<file path="src/rtl/filter_median_pkg.sv">
// rtl/filter_median_pkg.sv - shared types and constants for the median stream controller
package filter_median_pkg;

  localparam int MEDIAN_7X7_LATENCY = 12;
  localparam int PIX_DWIDTH = 8;

  typedef logic [PIX_DWIDTH-1:0] pix_t;

  typedef enum logic [1:0] {
    RUN   = 2'd0,
    DRAIN = 2'd1,
    DONE  = 2'd2
  } ctrl_state_t;

  function automatic int median_idx(input int kernel_size);
    return kernel_size / 2;
  endfunction

endpackage

</file>
<file path="src/rtl/sync_fifo_fwft.sv">
// rtl/sync_fifo_fwft.sv - show-ahead synchronous FIFO with full/empty/count
module sync_fifo_fwft #(
  parameter int DWIDTH = 8,
  parameter int DEPTH  = 16,
  localparam int CNT_W = $clog2(DEPTH + 1),
  localparam int PTR_W = (DEPTH > 1) ? $clog2(DEPTH) : 1
) (
  input  logic              clk,
  input  logic              rst,
  input  logic              wr_en,
  input  logic [DWIDTH-1:0] wr_data,
  input  logic              rd_en,
  output logic [DWIDTH-1:0] rd_data,
  output logic              full,
  output logic              empty,
  output logic [CNT_W-1:0]  count
);

  logic [DWIDTH-1:0] mem [DEPTH];
  logic [PTR_W-1:0]  wr_ptr;
  logic [PTR_W-1:0]  rd_ptr;
  logic              do_wr;
  logic              do_rd;

  assign full  = (count == CNT_W'(DEPTH));
  assign empty = (count == '0);
  assign do_wr = wr_en & ~full;
  assign do_rd = rd_en & ~empty;
  // Head is forced to zero when empty so the output is defined straight out of reset.
  assign rd_data = empty ? '0 : mem[rd_ptr];

  function automatic logic [PTR_W-1:0] ptr_inc(input logic [PTR_W-1:0] p);
    return (p == PTR_W'(DEPTH - 1)) ? '0 : p + 1'b1;
  endfunction

  always_ff @(posedge clk) begin
    if (rst) begin
      wr_ptr <= '0;
      rd_ptr <= '0;
      count  <= '0;
    end else begin
      if (do_wr) wr_ptr <= ptr_inc(wr_ptr);
      if (do_rd) rd_ptr <= ptr_inc(rd_ptr);
      case ({do_wr, do_rd})
        2'b10:   count <= count + 1'b1;
        2'b01:   count <= count - 1'b1;
        default: count <= count;
      endcase
    end
  end

  always_ff @(posedge clk) begin
    if (do_wr) mem[wr_ptr] <= wr_data;
  end

endmodule

</file>
<file path="src/rtl/filter_median_stream_ctrl.sv">
// rtl/filter_median_stream_ctrl.sv - valid/ready wrapper around a fixed-latency median sorting entity
module filter_median_stream_ctrl
  import filter_median_pkg::*;
#(
  parameter int KERNEL_SIZE = 49,
  parameter int DWIDTH      = 8,
  parameter int LATENCY     = MEDIAN_7X7_LATENCY,
  parameter int FIFO_DEPTH  = 16
) (
  input  logic                          clk,
  input  logic                          rst,
  input  logic                          s_valid,
  output logic                          s_ready,
  input  logic [DWIDTH*KERNEL_SIZE-1:0] s_data,
  output logic                          m_valid,
  input  logic                          m_ready,
  output logic [DWIDTH-1:0]             m_data,
  input  logic                          flush,
  output logic                          flush_done,
  output logic [DWIDTH*KERNEL_SIZE-1:0] ent_xi,
  input  logic [DWIDTH*KERNEL_SIZE-1:0] ent_xo
);

  localparam int MID   = median_idx(KERNEL_SIZE);
  localparam int OCC_W = $clog2(FIFO_DEPTH + 1);

  ctrl_state_t       state;
  ctrl_state_t       state_nxt;
  logic [OCC_W-1:0]  occ;
  logic [LATENCY:0]  vld_sr;
  logic              accept;
  logic              pop;
  logic              run;
  logic              fifo_full;
  logic              fifo_empty;
  logic [OCC_W-1:0]  fifo_count;
  logic              ovf_err;
  logic              unused_ok;

  // occ counts windows in flight plus queued results, so admission alone
  // guarantees the FIFO has room when a result emerges from the entity.
  assign s_ready = ~rst & run & (occ < OCC_W'(FIFO_DEPTH));
  assign accept  = s_valid & s_ready;
  assign m_valid = ~fifo_empty;
  assign pop     = m_valid & m_ready;

  always_ff @(posedge clk) begin
    if (rst) begin
      ent_xi  <= '0;
      vld_sr  <= '0;
      occ     <= '0;
      ovf_err <= 1'b0;
    end else begin
      if (accept) ent_xi <= s_data;
      vld_sr <= {vld_sr[LATENCY-1:0], accept};
      case ({accept, pop})
        2'b10:   occ <= occ + 1'b1;
        2'b01:   occ <= occ - 1'b1;
        default: occ <= occ;
      endcase
      if (vld_sr[LATENCY] & fifo_full) ovf_err <= 1'b1;
    end
  end

  sync_fifo_fwft #(
    .DWIDTH (DWIDTH),
    .DEPTH  (FIFO_DEPTH)
  ) u_out_fifo (
    .clk     (clk),
    .rst     (rst),
    .wr_en   (vld_sr[LATENCY]),
    .wr_data (ent_xo[MID*DWIDTH +: DWIDTH]),
    .rd_en   (m_ready),
    .rd_data (m_data),
    .full    (fifo_full),
    .empty   (fifo_empty),
    .count   (fifo_count)
  );

  always_ff @(posedge clk) begin
    if (rst) state <= RUN;
    else     state <= state_nxt;
  end

  always_comb begin
    state_nxt = state;
    case (state)
      RUN:     if (flush) state_nxt = DRAIN;
      DRAIN:   if (occ == '0) state_nxt = DONE;
      DONE:    state_nxt = RUN;
      default: state_nxt = RUN;
    endcase
  end

  always_comb begin
    run        = (state == RUN);
    flush_done = (state == DONE);
  end

  // Only the median lane of the sorted vector is consumed; ovf_err is a debug probe.
  assign unused_ok = ^{ent_xo, ovf_err, fifo_count};

endmodule

</file>
<file path="config.mk">
export PLATFORM = ihp-sg13g2
export DESIGN_NAME = filter_median_stream_ctrl
export DESIGN_NICKNAME = d
export VERILOG_FILES = /design/src/rtl/filter_median_pkg.sv /design/src/rtl/sync_fifo_fwft.sv /design/src/rtl/filter_median_stream_ctrl.sv
export SDC_FILE = /design/constraint.sdc
export NUM_CORES = 1
export LEC_CHECK = 0
export BUFFER_PORTS_ARGS = -buffer_cell sg13g2_buf_2
export CAP_MARGIN = 20
export CORE_MARGIN = 20
export CORE_UTILIZATION = 30
export CTS_CLUSTER_DIAMETER = 30
export DETAILED_ROUTE_END_ITERATION = 12
export PLACE_DENSITY_LB_ADDON = 0.15
export SLEW_MARGIN = 25
export SYNTH_ARGS = -nofsm -noshare
export SYNTH_HDL_FRONTEND = slang
export SYNTH_HIERARCHICAL = 1
export SYNTH_SLANG_ARGS = --single-unit
</file>
<file path="constraint.sdc">
create_clock -name clk -period 2.92 [get_ports clk]
set_clock_uncertainty 0.1 [all_clocks]
set_input_delay 0 -clock clk [delete_from_list [all_inputs] [get_ports clk]]
set_output_delay 0 -clock clk [all_outputs]
set_load 0.1 [all_outputs]
</file>
-- Word-level counts from Yosys, hierarchy flattened
Memories as Yosys holds them, arrays and structs flattened. A register that Yosys moved wholly into a read port is not among the register bits.
Cells that the tools add are included.
- bits in registers: 425
- memory bits (writable): 128
- input bits: 789
- output and inout bits: 403
- logic and storage cells: 52
- memories: 1
- add/sub/neg operators: 6
- magnitude comparators: 1
- equality and inequality tests: 11
- mux-type cells: 12
- bitwise gates (word level): 8
- reductions and logical operators: 6
- memory list (memory ; depth ; bits a word ; read ports ; clocked after Yosys merged registers in ; wr ports ; line ; source):
    u_out_fifo.mem ; 16 ; 8 ; 1 ; 1 ; 1 ; sync_fifo_fwft.sv:19 ; logic [DWIDTH-1:0] mem [DEPTH];
- operator list (operator ; number):
    one-hot mux 5 bit (2 select lines) ; 2
    2-to-1 mux 4 bit ; 4
    adder 5 x 1 -> 5 bit, second input constant ; 2
    logical NOT 5 bit ; 2
    subtractor 5 x 1 -> 5 bit, second input constant ; 2
    adder 4 x 1 -> 4 bit, second input constant ; 2
    equality test 4 bit, second input constant ; 2
    2-to-1 mux 8 bit ; 1
    equality test 2 x 1 -> 1 bit, second input constant ; 3
    equality test 2 bit, second input constant ; 3
    AND 1 bit ; 5
    equality test 5 bit, second input constant ; 1
    less-than comparator 5 bit, second input constant ; 1
    2-to-1 mux 2 bit ; 2
    != test 2 bit, second input constant ; 2
    one-hot mux 2 bit (2 select lines) ; 1
    nonzero test 2 bit ; 2
    NOT 1 bit ; 3
    logical NOT 2 bit ; 1
    2-to-1 mux 1 bit ; 2
    AND reduction 2 bit ; 1

-- Depth between registers and ports, before layout
- word-level depth: 6
- gate-level depth with buffers: 10
- mapped depth without buffers: 7

-- Cells and area by module
The synthesis kept the hierarchy.
- by module, submodules not included (module ; times used ; cells an instance ; area an instance (µm²) ; sequential area each (µm²)):
    filter_median_stream_ctrl ; 1 ; 1779 ; 31888.1 ; 20183.4
    sync_fifo_fwft ; 1 ; 499 ; 13139.8 ; 7103.4

-- Worst setup path before layout
Ideal clock, no wire load.
- path type: register -> register
- start: register occ[4]
- end: register occ[1]
- library setup time: 118 ps
- arrival: 1631 ps
- data required time: 2702 ps
- slack: 1071 ps
- cell stages (with the launch flop): 9
- buffers on the path: 3
- period minus slack after synthesis: 1849 ps
- cell sequence: dfrbpq_1 -> nor4_2 -> nand2_2 -> buf_8 -> inv_4 -> buf_8 -> buf_16 -> o21ai_1 -> mux2_1
- word-level cells in the longest chain between the ends: 5
- elaborated cells between the ends (all ways): 7
- those cells by class: order compare (1); eq/ne (2); mux (1); bitwise (2); reduce/logical (1)
- ends and longest elaborated chain (item ; line ; source):
    start: declaration ; filter_median_stream_ctrl.sv:29 ; logic [OCC_W-1:0] occ;
    start signal: assignment ; filter_median_stream_ctrl.sv:57 ; 2'b10: occ <= occ + 1'b1;
    start signal: assignment ; filter_median_stream_ctrl.sv:58 ; 2'b01: occ <= occ - 1'b1;
    less-than comparator 5 bit (*) ; filter_median_stream_ctrl.sv:42 ; assign s_ready = ~rst & run & (occ < OCC_W'(FIFO_DEPTH));
    AND 1 bit (*) ; filter_median_stream_ctrl.sv:42 ;
    named net s_ready ; filter_median_stream_ctrl.sv:13 ; output logic s_ready,
    AND 1 bit (*) ; filter_median_stream_ctrl.sv:43 ; assign accept = s_valid & s_ready;
    equality test 2 x 1 -> 1 bit or equality test 2 bit (tied branches) ; filter_median_stream_ctrl.sv:56 ; case ({accept, pop})
    one-hot mux 5 bit (2 select lines) or nonzero test 2 bit (tied branches) ; n/a ;
Mark *: on every way through the listed nets, which the timed path passes. The rest lies on a longest branch.
A chain may end at the register's enable or synchronous reset.

==> impl_metrics.tcl <==
set metrics [dict create \
    status "complete, but fails checks" \
    failed_checks "max-fanout violations" \
    multi_input_area_um2 14800 \
    cts_tree "done" \
    crit_path_max_incr_delay_ns 0.34 \
    start_util 0.305 \
    critical_path_depth 7 \
    drive_gt1_frac 0.243 \
    cap_violations 0 \
    grt_max_degree 17 \
    cts_hold_buf 670 \
    regArea_um2 27300 \
    finalNetCount 5406 \
    grt_pass1_vias 25900 \
    power_frac_clock 0.498 \
    ff2ff_path_depth 9 \
    syn_inst 2277 \
    avgRoutedWirePerCell_um 30.9 \
    clkSlewWorstSetupHoldPaths_ns 0.02 \
    die_area_um2 183000 \
    drtIter0Drc 1136 \
    finalHoldViolCount 0 \
    taps 0 \
    cts_resized 0 \
    wl_mm 147 \
    drtPass1Iterations 5 \
    via_per_inst 4.93 \
    r2r_slack_ns 0.79 \
    power.total_uw 34900 \
    cp_slowest_cell "dfrbpq_1" \
    pwr-share-comb 0.169 \
    die_h_um 427 \
    worstPathArrival_ns 2.06 \
    irDropWorstVdd_mv 22.9 \
    syn2layout_area_growth_pct 75.4 \
    insertedDiodeCount 0 \
    use_metal3 0.197 \
    critPathTopFamily "buffers and inverters" \
    setup_tns_ns 0 \
    cpMostUsedCell "buf_2" \
    fp-row-count 101 \
    grt_pass1_wl_mm 209 \
    wirelength_metal2_mm 66.0 \
    portBuffers 807 \
    die_w_um 427 \
    path_class "register to output port" \
    htree_num_levels 5 \
    setup_violations 0 \
    antenna_left 0 \
    drv_fanout 1 \
    grt-busiest-layer "Metal2" \
    critical_path.endpoint_type "output port" \
    power_density_nw_per_um2 442 \
    tightest_slew_ns 0.691 \
    nFillCells 7904 \
    track_usage 0.102 \
    regToRegStartpoint "occ[4]" \
    gp_congestion 0.647 \
    slew_violations 0 \
    place_hpwl_mm 110 \
    rsz0062_at_grt "no" \
    wl_metal4_mm 2.40 \
    cts_root_buffer "buf_16" \
    drc 0 \
    globalRoutemetal4Util 0.00143 \
    seq_power_share 0.333 \
    overflow 0 \
    grt_util_metal2 0.209 \
    vias 23500 \
    max-clock-path-buffers 4 \
    cts_buffers 250 \
    r2r-end "ent_xi[141]" \
    crit_fanout 8 \
    numClockSinks 557 \
    critPathBufInv 4 \
    clkLatencyLatePin_ns 0.41 \
    swShare 0.248 \
    crit_path_end "m_data[3]" \
    min_period_ns 2.16 \
    syn_area_um2 45000 \
    start_kind "register" \
    postCtsSetupRepairBufs 0 \
    wl_metal3_mm 78.6 \
    core_area_um2 148000 \
    p_leak_uw 5.08 \
    hold_path.class "input port to register" \
    io-pin-count 1192 \
    intPower_uw 26200 \
    synth_warnings 4 \
    cp.required_ns 2.82 \
    synth.avg_cell_area_um2 19.8 \
    max_slew_margin 0.724 \
    antenna_found_initial 2 \
    path_cells "buf_4 -> buf_2 -> buf_1 -> mux4_1 -> o21ai_1 -> a21oi_1 -> buf_2" \
    max_freq_mhz 462 \
    p_switching_uw 8670 \
    period_share 0.741 \
]
-- area by class of cell --
| cell class | count | area share |
|---|---|---|
| multi-input combinational | 1513 | 0.187 |
| clock buffer | 264 | 0.150 |
| clock inverter | 128 | 0.00993 |
| timing repair buffer | 1729 | 0.255 |
| inverter | 9 | 0.000689 |
| sequential | 557 | 0.346 |
| tie | 557 | 0.0512 |
-- worst min-delay path, cell delays in order --
cell and delay (ns):
dlygate4sd3_1 0.37, buf_2 0.08, nand2_1 0.04, a21oi_1 0.05
-- how the worst min path moves through the flow --
| stage | from | to | slack, ns | cells past startpoint |
|---|---|---|---|---|
| after floorplan | s_data[0] | ent_xi[0] | 0.006 | 2 |
| after global placement | s_data[208] | ent_xi[208] | 0.07 | 3 |
| after detailed placement | s_data[232] | ent_xi[232] | 0.07 | 3 |
| after CTS | s_data[117] | ent_xi[117] | 0.0001 | 4 |
| after global routing | s_data[211] | ent_xi[211] | 0.005 | 4 |
| final | s_data[44] | ent_xi[44] | 0.08 | 4 |
-- power groups by stage --
stage               combinational [µW]  clock, µW  sequential (µW)
finish                            5910      17400            11600
global placement                  5270          0            11700
detailed placement                5270          0            11700
CTS                               5880      17500            11600
global route                      6260      17900            11700
floorplan                         2140          0            13600
-- registers in the layout (all words and copies together), names as in the netlist, named ones only --
register,count
ent_xi,392
occ,5
state,2
u_out_fifo/count,5
u_out_fifo/mem,128
u_out_fifo/rd_ptr,4
u_out_fifo/wr_ptr,4
vld_sr,13
-- placed cells by master, fill, tap and decap left out, types with 2 or more instances in the layout --
| cell | n |
|---|---|
| o21ai_1 | 22 |
| inv_2 | 48 |
| buf_16 | 259 |
| nor2_1 | 21 |
| or3_2 | 7 |
| a21oi_1 | 409 |
| dlygate4sd3_1 | 671 |
| and3_1 | 2 |
| buf_4 | 2 |
| nor2b_1 | 24 |
| mux2_2 | 16 |
| buf_2 | 811 |
| or2_1 | 3 |
| inv_1 | 88 |
| nand4_1 | 6 |
| nand3_1 | 3 |
| dfrbpq_1 | 557 |
| buf_1 | 245 |
| mux4_1 | 32 |
| or3_1 | 2 |
| xnor2_1 | 7 |
| or4_1 | 3 |
| nand2_1 | 789 |
| buf_8 | 5 |
| nand2b_1 | 13 |
| and2_1 | 5 |
| nor4_2 | 7 |
| mux2_1 | 132 |
| a22oi_1 | 2 |
| tiehi | 557 |
| nor4_1 | 2 |
-- metrics by stage --
| stage | setup WS (ns) | util | hold WS, ns | cells | cell area (µm²) |
|---|---|---|---|---|---|
| global route | 0.549 | 0.535 | 0.00466 | 4757 | 79000 |
| CTS | 0.647 | 0.534 | 0.0000975 | 4756 | 78900 |
| global placement | 0.826 | 0.375 | 0.0714 | 3694 | 55300 |
| detailed placement | 0.840 | 0.375 | 0.0737 | 3694 | 55300 |
| finish | 0.757 | 0.535 | 0.0754 | 4757 | 79000 |
| floorplan | 1.07 | - | 0.00576 | 2832 | 49000 |
-- layer usage --
metal   vias up  share of wire
Metal1    12400              -
Metal4       14          0.016
Metal2    10700           0.45
Metal3      341           0.53
Metal5        -         0.0013
No activity file was read; power rests on OpenSTA's default activity.
